File: src/rtl/sn_sched_pkg.sv
// sn_sched_pkg
//   Shared types and constants for the stochastic-number generator scheduler.
//   Holds the FSM state encoding, the completion status codes, the generator
//   lane geometry (4 lanes x 4-bit operands) and the default bitstream length.
package sn_sched_pkg;

   localparam int SN_LANES   = 4;
   localparam int SN_BITS    = 4;
   localparam int SN_LEN_DEF = 16;
   localparam int RUN_CNT_W  = 5;

   typedef enum logic [2:0] {
      S_IDLE      = 3'd0,
      S_LAUNCH    = 3'd1,
      S_WAIT_BUSY = 3'd2,
      S_RUN       = 3'd3,
      S_STOP      = 3'd4,
      S_DONE      = 3'd5
   } state_e;

   // Code 3 is reserved and never produced.
   typedef enum logic [1:0] {
      ST_OK      = 2'd0,
      ST_ABORTED = 2'd1,
      ST_TIMEOUT = 2'd2
   } status_e;

   typedef logic [SN_LANES-1:0][SN_BITS-1:0] operand_t;

endpackage

File: src/rtl/sn_gen_sched_arbiter.sv
// rr_arbiter
//   Combinational round-robin pick. Scans the request vector starting at
//   ptr_i and wrapping modulo NREQ; the first requester found wins.
//   Ports:
//     req_i  - request vector
//     ptr_i  - index that has highest priority this round
//     gnt_o  - one-hot winner (all zero when nothing requests)
//     idx_o  - winner index (0 when nothing requests)
//     any_o  - at least one request present
module rr_arbiter #(
   parameter int NREQ = 4,
   parameter int IW   = $clog2(NREQ)
)(
   input  logic [NREQ-1:0] req_i,
   input  logic [IW-1:0]   ptr_i,
   output logic [NREQ-1:0] gnt_o,
   output logic [IW-1:0]   idx_o,
   output logic            any_o
);

   // One extra bit so ptr + offset never overflows before the wrap.
   logic [IW:0]   sum;
   logic [IW-1:0] k;

   always_comb begin
      gnt_o = '0;
      idx_o = '0;
      any_o = 1'b0;
      sum   = '0;
      k     = '0;
      for (int i = 0; i < NREQ; i++) begin
         sum = {1'b0, ptr_i} + (IW+1)'(i);
         if (sum >= (IW+1)'(NREQ)) begin
            sum = sum - (IW+1)'(NREQ);
         end
         k = sum[IW-1:0];
         if (!any_o && req_i[k]) begin
            any_o    = 1'b1;
            gnt_o[k] = 1'b1;
            idx_o    = k;
         end
      end
   end

endmodule

File: src/rtl/sn_gen_sched.sv
// sn_gen_sched
//   Round-robin scheduler that shares one 4-lane stochastic-number generator
//   among NREQ requesters. Arbitrates, latches the winner's operands, pulses
//   start/stop into the generator, tracks its busy flag and returns a
//   one-cycle completion pulse with a status code. All outputs registered.
//   Ports:
//     i_clk_sched, i_rst_sched    - clock, synchronous active-high reset
//     i_req, i_x_bn, i_abort      - per-requester request, operands, abort
//     i_gen_busy                  - generator "generating" flag
//     o_grant, o_owner            - one-hot owner and its index
//     o_done, o_status            - completion pulse to owner, status code
//     o_gen_start, o_gen_stop     - one-cycle pulses to the generator
//     o_gen_x                     - latched operands to the generator
//     o_busy, o_run_cnt           - not idle, cycles spent in RUN
//
//   state     | meaning
//   ----------+-----------------------------------------------------------
//   IDLE      | no owner; arbitrate among requests
//   LAUNCH    | start pulse out, run counter cleared
//   WAIT_BUSY | waiting up to WAIT_MAX cycles for the generator to go busy
//   RUN       | generator busy; counting cycles until busy falls
//   STOP      | stop pulse on entry; wait for busy to fall
//   DONE      | completion pulse to owner with status; grant still held
module sn_gen_sched
   import sn_sched_pkg::*;
#(
   parameter int NREQ     = 4,
   parameter int SN_LEN   = SN_LEN_DEF,
   parameter int WAIT_MAX = 4,
   localparam int IW      = $clog2(NREQ)
)(
   input  logic                                         i_clk_sched,
   input  logic                                         i_rst_sched,
   input  logic [NREQ-1:0]                              i_req,
   input  logic [NREQ-1:0][SN_LANES-1:0][SN_BITS-1:0]   i_x_bn,
   input  logic [NREQ-1:0]                              i_abort,
   input  logic                                         i_gen_busy,
   output logic [NREQ-1:0]                              o_grant,
   output logic [IW-1:0]                                o_owner,
   output logic [NREQ-1:0]                              o_done,
   output logic [1:0]                                   o_status,
   output logic                                         o_gen_start,
   output logic                                         o_gen_stop,
   output logic [SN_LANES-1:0][SN_BITS-1:0]             o_gen_x,
   output logic                                         o_busy,
   output logic [RUN_CNT_W-1:0]                         o_run_cnt
);

   localparam logic [RUN_CNT_W-1:0] RUN_MAX   = RUN_CNT_W'(SN_LEN + 2);
   localparam logic [7:0]           WAIT_LOAD = 8'(WAIT_MAX - 1);

   state_e                 state_q,   state_d;
   logic [IW-1:0]          rr_ptr_q,  rr_ptr_d;
   logic [NREQ-1:0]        grant_q,   grant_d;
   logic [IW-1:0]          owner_q,   owner_d;
   logic [NREQ-1:0]        done_q,    done_d;
   status_e                status_q,  status_d;
   logic                   start_q,   start_d;
   logic                   stop_q,    stop_d;
   operand_t               gen_x_q,   gen_x_d;
   logic                   busy_q,    busy_d;
   logic [RUN_CNT_W-1:0]   run_cnt_q, run_cnt_d;
   logic [7:0]             wait_cnt_q, wait_cnt_d;

   logic [NREQ-1:0]        arb_gnt;
   logic [IW-1:0]          arb_idx;
   logic                   arb_any;
   logic                   owner_abort;
   logic [RUN_CNT_W-1:0]   run_cnt_inc;

   rr_arbiter #(
      .NREQ (NREQ),
      .IW   (IW)
   ) u_arb (
      .req_i (i_req),
      .ptr_i (rr_ptr_q),
      .gnt_o (arb_gnt),
      .idx_o (arb_idx),
      .any_o (arb_any)
   );

   assign owner_abort = i_abort[owner_q];
   assign run_cnt_inc = (run_cnt_q == RUN_MAX) ? run_cnt_q : run_cnt_q + RUN_CNT_W'(1);

   always_comb begin
      state_d    = state_q;
      rr_ptr_d   = rr_ptr_q;
      grant_d    = grant_q;
      owner_d    = owner_q;
      status_d   = status_q;
      gen_x_d    = gen_x_q;
      run_cnt_d  = run_cnt_q;
      wait_cnt_d = wait_cnt_q;

      unique case (state_q)
         S_IDLE: begin
            if (arb_any) begin
               state_d   = S_LAUNCH;
               grant_d   = arb_gnt;
               owner_d   = arb_idx;
               gen_x_d   = i_x_bn[arb_idx];
               rr_ptr_d  = (arb_idx == IW'(NREQ - 1)) ? '0 : arb_idx + IW'(1);
               run_cnt_d = '0;
               status_d  = ST_OK;
            end
         end
         S_LAUNCH: begin
            wait_cnt_d = WAIT_LOAD;
            if (owner_abort) begin
               state_d  = S_STOP;
               status_d = ST_ABORTED;
            end else begin
               state_d  = S_WAIT_BUSY;
            end
         end
         S_WAIT_BUSY: begin
            // Abort outranks both busy rising and the wait expiry.
            if (owner_abort) begin
               state_d  = S_STOP;
               status_d = ST_ABORTED;
            end else if (i_gen_busy) begin
               state_d  = S_RUN;
            end else if (wait_cnt_q == 8'd0) begin
               state_d  = S_STOP;
               status_d = ST_TIMEOUT;
            end else begin
               wait_cnt_d = wait_cnt_q - 8'd1;
            end
         end
         S_RUN: begin
            run_cnt_d = run_cnt_inc;
            // Busy falling is a completion and wins over a same-cycle abort.
            if (!i_gen_busy) begin
               state_d  = S_DONE;
               status_d = ST_OK;
            end else if (owner_abort) begin
               state_d  = S_STOP;
               status_d = ST_ABORTED;
            end else if (run_cnt_inc == RUN_MAX) begin
               state_d  = S_STOP;
               status_d = ST_TIMEOUT;
            end
         end
         S_STOP: begin
            if (!i_gen_busy) begin
               state_d = S_DONE;
            end
         end
         S_DONE: begin
            state_d = S_IDLE;
            grant_d = '0;
         end
         default: begin
            state_d = S_IDLE;
            grant_d = '0;
         end
      endcase

      // Pulse outputs are derived from the upcoming state so they stay registered.
      start_d = (state_d == S_LAUNCH);
      stop_d  = (state_d == S_STOP) && (state_q != S_STOP);
      done_d  = (state_d == S_DONE) ? grant_d : '0;
      busy_d  = (state_d != S_IDLE);
   end

   always_ff @(posedge i_clk_sched) begin
      if (i_rst_sched) begin
         state_q    <= S_IDLE;
         rr_ptr_q   <= '0;
         grant_q    <= '0;
         owner_q    <= '0;
         done_q     <= '0;
         status_q   <= ST_OK;
         start_q    <= 1'b0;
         stop_q     <= 1'b0;
         gen_x_q    <= '0;
         busy_q     <= 1'b0;
         run_cnt_q  <= '0;
         wait_cnt_q <= '0;
      end else begin
         state_q    <= state_d;
         rr_ptr_q   <= rr_ptr_d;
         grant_q    <= grant_d;
         owner_q    <= owner_d;
         done_q     <= done_d;
         status_q   <= status_d;
         start_q    <= start_d;
         stop_q     <= stop_d;
         gen_x_q    <= gen_x_d;
         busy_q     <= busy_d;
         run_cnt_q  <= run_cnt_d;
         wait_cnt_q <= wait_cnt_d;
      end
   end

   assign o_grant     = grant_q;
   assign o_owner     = owner_q;
   assign o_done      = done_q;
   assign o_status    = status_q;
   assign o_gen_start = start_q;
   assign o_gen_stop  = stop_q;
   assign o_gen_x     = gen_x_q;
   assign o_busy      = busy_q;
   assign o_run_cnt   = run_cnt_q;

endmodule

File: config.mk
export PLATFORM = ihp-sg13g2
export DESIGN_NAME = sn_gen_sched
export DESIGN_NICKNAME = d
export VERILOG_FILES = /design/src/rtl/sn_sched_pkg.sv /design/src/rtl/sn_gen_sched_arbiter.sv /design/src/rtl/sn_gen_sched.sv
export SDC_FILE = /design/constraint.sdc
export NUM_CORES = 1
export LEC_CHECK = 0
export BUFFER_PORTS_ARGS = -buffer_cell sg13g2_buf_1
export CAP_MARGIN = 5
export CORE_UTILIZATION = 39
export CTS_CLUSTER_SIZE = 6
export DETAILED_ROUTE_END_ITERATION = 7
export GPL_TIMING_DRIVEN = 0
export REMOVE_ABC_BUFFERS = 1
export SLEW_MARGIN = 30
export SYNTH_ARGS = -nofsm -noshare
export SYNTH_HDL_FRONTEND = slang
export SYNTH_SLANG_ARGS = --single-unit
File: constraint.sdc
create_clock -name i_clk_sched -period 2.1 [get_ports i_clk_sched]
set_clock_uncertainty 0.2 [all_clocks]
set_input_delay 0.42 -clock i_clk_sched [delete_from_list [all_inputs] [get_ports i_clk_sched]]
set_output_delay 0.42 -clock i_clk_sched [all_outputs]
set_load 0.005 [all_outputs]
==> run summary, run 1 <==
The post-route minimum period is around 1.9 ns. The final net count is 576. Clock-pin slew was measured on the worst setup and hold paths at 0.05 ns. The global-route congestion overflow total came out at 0. The number of input and output port buffers inserted is between 100 and 150.

Clock latency on the worst-skew pair, taken at its later pin, is 0.24 ns. The total iterations of the first detailed-routing run is 4. The count of cells along the worst register-to-register path is 11.

The max-fanout violation count was 0. The die height came out at 151 um. The top cell type by area accounts for 45.9% of the synthesized area. The post-synth design cell area is roughly 5200 um2. At the end of routability-driven placement, the weighted congestion stood at a little over 0.6. The max-slew violation count came out at 0.

The count of pins on the block boundary is about 110. The final sum of negative setup slack is 0 ns. The count of nets left with antenna violations once routing finished came out at 0.

The sequential share of the synthesized area is 45.9%. The relative max-transition margin came out at ~87%. The run finished with clean final reports. The leakage power total came out at roughly 430 nW. In the routed layout, each cell is associated on average with a via count of between 5 and 6. The final number of setup-violating endpoints is 0. The required time of the worst setup path came out at just over 2 ns. The sum of routed wire length over all layers is about 11000 um. The per-instance average area after synthesis is approximately 16 um2. Across every metal layer, demand over resource in global routing totals roughly 6.9%. The most frequently used cell type in the post-synthesis netlist is sg13g2_nand2_1. The largest area contributor in the synthesized netlist is sg13g2_dfrbpq_1. In this run the standard cell core region covers ~13000 um2. Counting instances, the worst hold path has a depth of 2. The first global-routing pass estimated between 15000 and 20000 um of wire. The tool flagged a number of max-cap violations equal to 0. The power per unit of standard cell area is roughly 430 nW/um2. The element type at the critical path end is a register. The clock root buffer master is sg13g2_buf_4. The critical path arrival came out at roughly 1.8 ns. The worst setup path is of the reg2reg kind. The count of inserted tapcells came out at 0. The routed via count is about 2800.

Buffers inserted to repair hold after CTS numbered 0. The die footprint came out at roughly 23000 um2. Synthesis handed over a netlist of roughly 330 instances. The worst-case clock buffer depth is 2. The netlist uses 31 different library cells. By area the synthesized netlist is led by sg13g2_dfrbpq_1, sg13g2_mux2_1, sg13g2_nand2_1. Setup repair after global routing left no endpoint under its margin. The number of buffers inserted during clock tree synthesis is 9. The initial antenna violation count is 0.

The fraction of final layout cells with drive strength greater than 1 came out at roughly 4%. In the routed design, unresolved DRC markers number 0. The depth of the CTS H-tree is 3. The floorplan step set the die width to 151 um. The pre-CTS setup slack is -0.245 ns. The starting density of the core is 40.0%. The number of register bits inferred by synthesis is 49.

The maximum clock frequency came out at between 500 and 600 MHz. The Yosys warning count came out at 1. STA classifies the critical path startpoint as a register.

The post-layout instance count excluding filler cells came out at 506. The via count of the first global-routing pass came to around 2800. In the synthesized netlist, the cells that appear most often are sg13g2_nand2_1, sg13g2_dfrbpq_1, sg13g2_mux2_1.

Of all nets on the critical path, the largest fanout is 8. The number of hold violations in the final report came out at 0. The antenna diode count is 0. The worst hold path belongs to the class reg2reg. The maximum vdd drop came out at about 4200 uV. The pin count of the biggest net entering global routing came out at 9. The clock sink count is between 40 and 50. The dominant synthesized flop cell is sg13g2_dfrbpq_1. The final worst-path setup slack came out at approximately 0.20 ns. After detailed routing, the average wire length per cell comes to 22.3 um. The half-perimeter wire length after placement is 9550 um.

The placed cell count came out at 490. The detailed router finished its first iteration with between 100 and 150 violations. The share of the cycle needed by the critical path after routing is between 90% and 100%. The clock tree from TritonCTS is done.

Row generation in the floorplan step produced 30 rows. The transition time at the pin with the least slew margin is between 0.3 and 0.4 ns. The relative area change from synthesis to final layout is 26.1%.
==> placed cells by master (no fill, tap or decap), drive strengths merged <==
cell type / netlist / layout
nor2b: 9 / 9
nor2: 29 / 29
mux4: 1 / 1
nand3b: 5 / 5
nand2b: 8 / 8
or3: 1 / 1
inv: 10 / 17
mux2: 35 / 35
nand3: 6 / 6
a221oi: 7 / 7
a21o: 4 / 4
nand4: 4 / 4
a22oi: 20 / 20
and3: 3 / 3
nor4: 6 / 6
or2: 4 / 4
dfrbpq: 49 / 49
xor2: 1 / 1
tiehi: 1 / 49
o21ai: 16 / 16
nor3: 12 / 12
buf: 16 / 142
and2: 7 / 7
a21oi: 20 / 20
nand2: 50 / 50
and4: 1 / 1
==> layer usage <==
layer	GRT usage (%)	vias up	wire (um)
Metal1	-	1502	-
Metal2	17.8	1196	6250
Metal3	10.6	55	4770
Metal4	0	0	274
Metal5	0	-	0
==> registers in the layout, indices dropped and copies added (netlist names) <==
register / cells
o_gen_x: 16
wait_cnt_q: 8
o_run_cnt: 5
o_done: 4
o_grant: 4
state_q: 3
o_owner: 2
o_status: 2
rr_ptr_q: 2
o_busy: 1
o_gen_start: 1
o_gen_stop: 1
==> per-stage QoR <==
stage          cell area, um2  hold slack [ns]  power (mW)  util, %
2_1_floorplan            5450           0.0661        2.19        -
3_3_place_gp             6250           0.0795        2.46     47.9
3_5_place_dp             6420           0.0859        2.46     49.1
4_1_cts                  6590            0.104        2.84     50.5
5_1_grt                  6600            0.135        2.98     50.5
6_report                 6600            0.104        2.82     50.5
==> critical path: stages, from the launching register on <==
cell and delay (ns):
sg13g2_dfrbpq_1 0.22, sg13g2_buf_2 0.13, sg13g2_nand2b_1 0.09, sg13g2_a21oi_1 0.07
sg13g2_nor3_1 0.11, sg13g2_buf_2 0.16, sg13g2_buf_1 0.15, sg13g2_buf_2 0.17
sg13g2_buf_2 0.17, sg13g2_mux2_1 0.19, sg13g2_a22oi_1 0.08, sg13g2_nand2_1 0.06
==> where the power goes <==
part	total, mW	internal (mW)	switching [mW]
Combinational	0.831	0.388	0.443
Sequential	1.61	1.53	0.0798
Clock	0.379	0.168	0.210
==> cells by family (layout without fill, tap and decap cells) <==
kind of cell / after synthesis / after routing / share of synthesized area (%)
AO/OA/AOI/OAI: 67 / 67 / 13.3
XOR/XNOR: 1 / 1 / 0.278
other: 1 / 49 / 0.139
buffers and inverters: 26 / 159 / 3.43
AND/OR/NAND/NOR: 145 / 145 / 24.1
flip-flops: 49 / 49 / 45.9
multiplexers: 36 / 36 / 12.9
==> what timing repair did <==
item / in CTS / in global routing
gates resized for setup: 2 / 3
setup endpoints to repair: 6 / 12
setup buffers: 0 / 0
==> final timing paths <==
kind / slack, ns / startpoint / to
worst max-delay path: 0.20 / rr_ptr_q[1]$_SDFFE_PP0P_ / o_gen_x[8]$_SDFFE_PP0P_
worst min-delay path: 0.10 / wait_cnt_q[7]$_SDFFE_PP0P_ / wait_cnt_q[7]$_SDFFE_PP0P_
worst max register to register: 0.20 / rr_ptr_q[1]$_SDFFE_PP0P_ / o_gen_x[8]$_SDFFE_PP0P_
worst min register to register: 0.10 / wait_cnt_q[7]$_SDFFE_PP0P_ / wait_cnt_q[7]$_SDFFE_PP0P_
==> area by class of cell <==
cell class | instances | area, um2
Fill cell | 772 | 6470
Timing Repair Buffer | 133 | 974
Inverter | 10 | 54.4
Clock buffer | 9 | 131
Clock inverter | 7 | 38.1
Multi-Input combinational cell | 249 | 2640
Sequential cell | 49 | 2400
Tie cell | 49 | 356
Note: power is estimated with default switching activity, not from simulation.
==> run 2: changes to the inputs <==
--- a/config.mk
+++ b/config.mk
@@ -10,7 +10,6 @@
 export CORE_UTILIZATION = 39
 export CTS_CLUSTER_SIZE = 6
 export DETAILED_ROUTE_END_ITERATION = 7
-export GPL_TIMING_DRIVEN = 0
 export REMOVE_ABC_BUFFERS = 1
 export SLEW_MARGIN = 30
 export SYNTH_ARGS = -nofsm -noshare
==> constraint.sdc (replaced) <==
create_clock -name i_clk_sched -period 2 [get_ports i_clk_sched]
set_clock_uncertainty 0.2 [all_clocks]
set_input_delay 0.4 -clock i_clk_sched [delete_from_list [all_inputs] [get_ports i_clk_sched]]
set_output_delay 0.4 -clock i_clk_sched [all_outputs]
set_load 0.005 [all_outputs]
==> run summary, run 2 (synthesized netlist as in run 1, its figures left out) <==
The routed length per placed instance was 22.8 um (+2.0%). The final sum of negative setup slack came out at 0 ns (unchanged). The global routing usage summed across all routing layers came out at 6.88% (-0.0089 points).

The final net count is 580 (+0.69%). The worst setup path is captured at a register. The sum of routed wire length over all layers came out at 11600 um (+2.8%). The run finished with clean final reports.

The area inside the core boundary came out at 13100 um2 (unchanged). The initial antenna violation count came out at 0 (unchanged). The worst-case clock buffer depth came to 2 (unchanged). The die footprint is 22700 um2 (unchanged). The maximum clock frequency is 595 MHz (+13%). The pre-CTS setup slack came out at 0.127 ns (+0.372 ns).

The hold-fix buffer count after cts is 0 (unchanged). The count of inserted tapcells is 0 (unchanged). The post-CTS setup buffer count came to 0 (unchanged).

The number of DRC markers in iteration 0 was 163 (+34%). The via count of the first global-routing pass came out at 2886 (+3.3%). The final weighted congestion in routability-driven placement is 0.608 (-1.1%).

The share of total power in sequential cells came to 56.3% (-0.7 points). TritonCTS built the clock tree. The share of the cycle needed by the critical path after routing came out at 84.1% (-6.5 points). The area growth from synthesis to layout is 27.7%. The number of flip-flops under the largest register name came out at 16 (unchanged).

The maximum vdd drop was 3820 uV (-8.5%). The clock-pin transition on the worst setup and hold timing paths is 0.05 ns (about the same). The routed via count was 2780 (+0.98%). The transition time at the pin with the least slew margin came out at 0.356 ns (+0.0254 ns). The overall power of the completed layout came out at 3.01 mW (+6.9%). The cell-internal power came out at 2.22 mW (+6.7%).

The switching part of the total is 26.2% (+0.20 points). The fraction of final layout cells with drive strength greater than 1 was 4.71% (+0.75 points). The global-route congestion overflow total came out at 0 (unchanged). The total iterations of the first detailed-routing run came out at 4 (unchanged). The number of buffers inserted during clock tree synthesis was 9 (unchanged).

The starting density of the core came out at 40.0% (unchanged). The via count normalized by instance count came out at 5.45 (+0.19%). The critical path arrival came out at 1.59 ns (-0.23 ns). The width of the die is 151 um (unchanged). The final worst-path setup slack came out at 0.318 ns (+0.120 ns). The depth of the CTS H-tree is 3 (unchanged). The final core utilization is 51.2% (+0.65 points).

The first-pass GRT wire length was 17700 um (+1.2%). The relative max-transition margin is 85.8% (-1.0 points). The count of unresolved DRC violations after routing came out at 0 (unchanged). The number of hold violations in the final report came out at 0 (unchanged). The max-slew violation count came to 0 (unchanged). The critical path is of the reg2reg type. The count of pins on the block boundary was 111 (unchanged). The count of cells resized by post-cts repair is 0 (-2). The path type of the worst min-delay path is reg2reg. The clock sink count was 49 (unchanged).

The number of violations of the max-capacitance limit came to 0 (unchanged). The max-fanout violation count is 0 (unchanged). The leakage power total is 422 nW (-1.4%). The clock root buffer master is sg13g2_buf_4. The logic gate share of total power is 30.4% (+0.9 points). The die height is 151 um (unchanged). The power per unit of standard cell area is 451 nW/um2 (+5.6%).

The source-to-sink clock delay at the later pin of the worst-skew pair is 0.23 ns (about the same). The post-route minimum period came to 1.68 ns (-0.220 ns). The final number of setup-violating endpoints is 0 (unchanged). The clock share of power came out at 13.3% (about the same).

The required time of the worst setup path came out at 1.91 ns (-0.11 ns). The worst setup path is launched from a register. The pin count of the biggest net entering global routing is 9 (unchanged). Setup repair after global routing left no endpoint under its margin. The library cell used most frequently in the layout, excluding fill and tap cells, is sg13g2_buf_1.

The site row count came to 30 (unchanged). The number of input and output port buffers inserted came out at 110 (unchanged). The number of nets with antenna violations after routing came out at 0 (unchanged). The antenna diode count came out at 0 (unchanged). Leaving out fill and tap cells, the most frequent cells in the layout are sg13g2_buf_1, sg13g2_nand2_1, sg13g2_dfrbpq_1, sg13g2_tiehi, sg13g2_mux2_1. The net load switching power came out at 0.790 mW (+7.8%). The maximum fanout count along the critical path was 7 (-1). The half-perimeter wire length after placement is 9710 um (+1.7%).
-- run 2: cell count changes in the layout (fill, tap and decap cells not counted) --
cell	before	now
sg13g2_buf_8	0	3
sg13g2_buf_4	9	10
-- run 2: per-layer routing --
| metal | global-route usage [%] | vias to the layer above | wire (um) |
|---|---|---|---|
| Metal5 | 0 | - | 0 |
| Metal4 | 0.0611 | 0 | 195 |
| Metal3 | 10.6 | 48 | 4850 |
| Metal2 | 17.7 | 1219 | 6560 |
| Metal1 | - | 1513 | - |
-- run 2: final cells by class --
type | instances | area [um2]
Timing Repair Buffer | 137 | 1060
Tie cell | 49 | 356
Sequential cell | 49 | 2400
Clock inverter | 7 | 38.1
Multi-Input combinational cell | 249 | 2640
Fill cell | 784 | 6380
Inverter | 10 | 54.4
Clock buffer | 9 | 131
-- run 2: path summary, 6_finish.rpt --
kind                              start                          to  slack [ns]  cells past startpoint
max reg2reg  wait_cnt_q[0]$_SDFFE_PP0P_    o_status[0]$_SDFFE_PP0P_        0.32                      6
min reg2reg  wait_cnt_q[7]$_SDFFE_PP0P_  wait_cnt_q[7]$_SDFFE_PP0P_        0.10                      2
max          wait_cnt_q[0]$_SDFFE_PP0P_    o_status[0]$_SDFFE_PP0P_        0.32                      6
min          wait_cnt_q[7]$_SDFFE_PP0P_  wait_cnt_q[7]$_SDFFE_PP0P_        0.10                      2
-- run 2: power by group through the flow --
stage | clock network [mW] | registers, mW | logic (mW)
finish | 0.401 | 1.69 | 0.916
global route | 0.453 | 1.71 | 1.01
CTS | 0.414 | 1.70 | 0.919
detailed placement | 0 | 1.72 | 0.915
global placement | 0 | 1.71 | 0.905
floorplan | 0 | 1.71 | 0.595
-- run 2: through the flow --
stage / std cells / hold slack (ns) / cell area, um2
finish: 510 / 0.101 / 6680
global route: 510 / 0.118 / 6680
CTS: 510 / 0.101 / 6680
detailed placement: 494 / 0.0837 / 6510
global placement: 494 / 0.0837 / 6510
floorplan: 357 / 0.0661 / 5450
-- run 2: critical path: stages, from the launching register on --
cell and delay (ns):
sg13g2_dfrbpq_1 0.23, sg13g2_nor4_2 0.25, sg13g2_nand2_1 0.13, sg13g2_nor4_1 0.31, sg13g2_o21ai_1 0.13, sg13g2_a21o_1 0.16, sg13g2_mux2_1 0.15
==> run 3: changes to the inputs <==
--- a/config.mk
+++ b/config.mk
@@ -10,6 +10,7 @@
 export CORE_UTILIZATION = 39
 export CTS_CLUSTER_SIZE = 6
 export DETAILED_ROUTE_END_ITERATION = 7
+export PLACE_DENSITY = 0.67
 export REMOVE_ABC_BUFFERS = 1
 export SLEW_MARGIN = 30
 export SYNTH_ARGS = -nofsm -noshare
==> constraint.sdc (replaced) <==
create_clock -name i_clk_sched -period 1.4 [get_ports i_clk_sched]
set_clock_uncertainty 0.2 [all_clocks]
set_input_delay 0.28 -clock i_clk_sched [delete_from_list [all_inputs] [get_ports i_clk_sched]]
set_output_delay 0.28 -clock i_clk_sched [all_outputs]
set_load 0.005 [all_outputs]
==> run summary, run 3 (synthesized netlist as in run 1, its figures left out) <==
The count of unresolved DRC violations after routing came to 0 (unchanged). The final number of setup-violating endpoints came out at 9 (+9). The maximum vdd drop came out at 6940 uV (+82%). The max-fanout violation count is 0 (unchanged). The routed length per placed instance came out at 22.0 um (-3.5%).

The final net count came out at 635 (+9.5%). The Metal4 routed wirelength is 670 um (+240%). The final weighted congestion in routability-driven placement is 0.593 (-2.6%). The worst slack on hold paths was 0.0481 ns (-0.0533 ns). The post-route minimum period came out at 1.47 ns (-0.210 ns). The hold-fix buffer count after cts came to 0 (unchanged). The fraction of final layout cells with drive strength greater than 1 came out at 8.50% (+3.8 points). The depth of the CTS H-tree is 3 (unchanged). The clock sink count is 49 (unchanged).

The die footprint came out at 22700 um2 (unchanged). The width of the die was 151 um (unchanged). The required time of the worst setup path is 1.32 ns (-0.59 ns). The critical path start-end classification is reg2reg. The Metal3 wirelength from detailed routing is 4980 um (+2.8%). The global routing usage summed across all routing layers came to 7.43% (+0.55 points). The transition time at the pin with the least slew margin came out at 0.219 ns (-0.137 ns). The number of buffers inserted during clock tree synthesis came to 9 (unchanged). The half-perimeter wire length after placement came out at 9960 um (+2.5%).

The most common library cell in the layout ignoring fill and taps is sg13g2_buf_1. The post-detailed-placement cell area came to 6910 um2 (+6.1%). The number of violations of the max-capacitance limit is 0 (unchanged). The site row count is 30 (unchanged). TritonCTS built the clock tree. The count of pins on the block boundary was 111 (unchanged).

The clock-pin transition on the worst setup and hold timing paths is 0.05 ns (about the same). The source-to-sink clock delay at the later pin of the worst-skew pair was 0.24 ns (about the same). The starting density of the core is 40.0% (unchanged). The min-delay analysis places its worst path in the category in2reg. The placed cell count came out at 538 (+8.9%).

The worst setup path is launched from a register. The antenna diode count is 0 (unchanged). Setup repair after global routing could not meet its margin everywhere. The root buffer cell chosen for the clock tree is sg13g2_buf_4. The pre-CTS setup slack came out at -0.208 ns (-0.335 ns). The top cell types in the final layout, fill and taps aside, are sg13g2_buf_1, sg13g2_tiehi, sg13g2_nand2_1.

The power per unit of standard cell area came out at 628 nW/um2 (+39%). The first-pass GRT wire length came out at 19000 um (+7.2%). The detailed-routing wirelength on Metal2 came out at 6750 um (+2.9%). The number of DRC markers in iteration 0 came out at 219 (+34%). The maximum fanout count along the critical path is 3 (-4). The worst-case clock buffer depth is 2 (unchanged). The sum of routed wire length over all layers came out at 12400 um (+6.9%). The number of flip-flops under the largest register name is 16 (unchanged). The share of the cycle needed by the critical path after routing came out at 105% (+21 points). The maximum clock frequency is 679 MHz (+14%). The area inside the core boundary came to 13100 um2 (unchanged). The post-layout instance count excluding filler cells is 565 (+11%). The via count of the first global-routing pass came to 3032 (+5.1%). The relative max-transition margin is 91.3% (+5.5 points). The global-route congestion overflow total was 0 (unchanged).

The flow ran to the end, but the final reports show violations. The die height is 151 um (unchanged). The post-route cell area came to 7270 um2 (+8.7%). The routed via count came out at 3055 (+9.9%). The leakage power total is 392 nW (-7.2%). The number of input and output port buffers inserted is 110 (unchanged). The via count normalized by instance count is 5.41 (-0.81%).

Compared with the post-synthesis result, the final layout area differs by 38.9%. The layout filler cell count is 773 (-1.4%). The total iterations of the first detailed-routing run came out at 4 (unchanged). On the critical path, the stage with the largest delay is an instance of sg13g2_mux4_1. The count of inserted tapcells came to 0 (unchanged). The final worst-path setup slack came to -0.0722 ns (-0.390 ns). The signal on the critical path passes through mux4_1 > or3_2 > nor3_2 > buf_1 > nand3b_1 > mux2_1 > nor2_2. The initial antenna violation count came out at 0 (unchanged). The final reports fail on setup timing. The delay of the slowest cell on the worst path is 0.25 ns (-0.06 ns). The element type at the critical path end is a register. The critical path arrival is 1.39 ns (-0.20 ns). The pin count of the biggest net entering global routing is 9 (unchanged). The number of nets with antenna violations after routing is 0 (unchanged). The max-slew violation count came to 0 (unchanged). The number of hold violations in the final report came to 0 (unchanged).
run 3: cell count changes in the layout (fill, tap and decap cells not counted), sizes merged:
cell	delta
buf	+55
run 3: worst paths after layout:
check	start	to	slack, ns	depth (start not counted)
setup / recovery	o_owner[0]$_SDFFE_PP0P_	wait_cnt_q[5]$_SDFFE_PP0P_	-0.07	7
setup reg to reg	o_owner[0]$_SDFFE_PP0P_	wait_cnt_q[5]$_SDFFE_PP0P_	-0.07	7
hold / removal	i_rst_sched	o_gen_start$_SDFF_PP0_	0.05	2
hold reg to reg	wait_cnt_q[7]$_SDFFE_PP0P_	wait_cnt_q[7]$_SDFFE_PP0P_	0.12	2
run 3: worst max-delay path: cells and delay by family (launching register included):
family | cells | cell delay [ns]
DFF | 1 | 0.21
buffers and inverters | 1 | 0.10
muxes | 2 | 0.40
and+or+nand+nor | 4 | 0.45
run 3: layout make-up:
class                           instances  area (um2)  area share, %
Clock buffer                            9         131           1.80
Clock inverter                          7        38.1          0.524
Inverter                               10        54.4          0.749
Multi-Input combinational cell        249        2700           37.1
Sequential cell                        49        2410           33.1
Tie cell                               49         356           4.89
Timing Repair Buffer                  192        1580           21.8
run 3: per-stage QoR:
| stage | utilization, % | power [mW] | TNS (ns) |
|---|---|---|---|
| floorplan | - | 3.29 | -29.04 |
| global placement | 52.9 | 3.89 | -5.57 |
| detailed placement | 52.9 | 3.91 | -6.07 |
| CTS | 54.8 | 4.52 | -0.205 |
| global route | 55.6 | 4.83 | -2.12 |
| finish | 55.6 | 4.57 | -0.387 |
run 3: layer usage:
layer,up-vias,part of all wire (%),track usage (%)
Metal1,1618,-,-
Metal4,2,5.4,0.102
Metal2,1316,54,19.6
Metal5,-,0.016,0
Metal3,119,40,11.0
run 3: power by group:
part | internal (mW) | switching (mW)
Sequential | 2.29 | 0.118
Clock | 0.252 | 0.328
Combinational | 0.812 | 0.761
Total | 3.36 | 1.21
run 3: repair_timing:
item,in CTS,in global routing
resized for setup,6,13
setup buffers,6,6
endpoints found under the hold margin,0,0
pin swaps,7,11
endpoints found under the setup margin,26,38
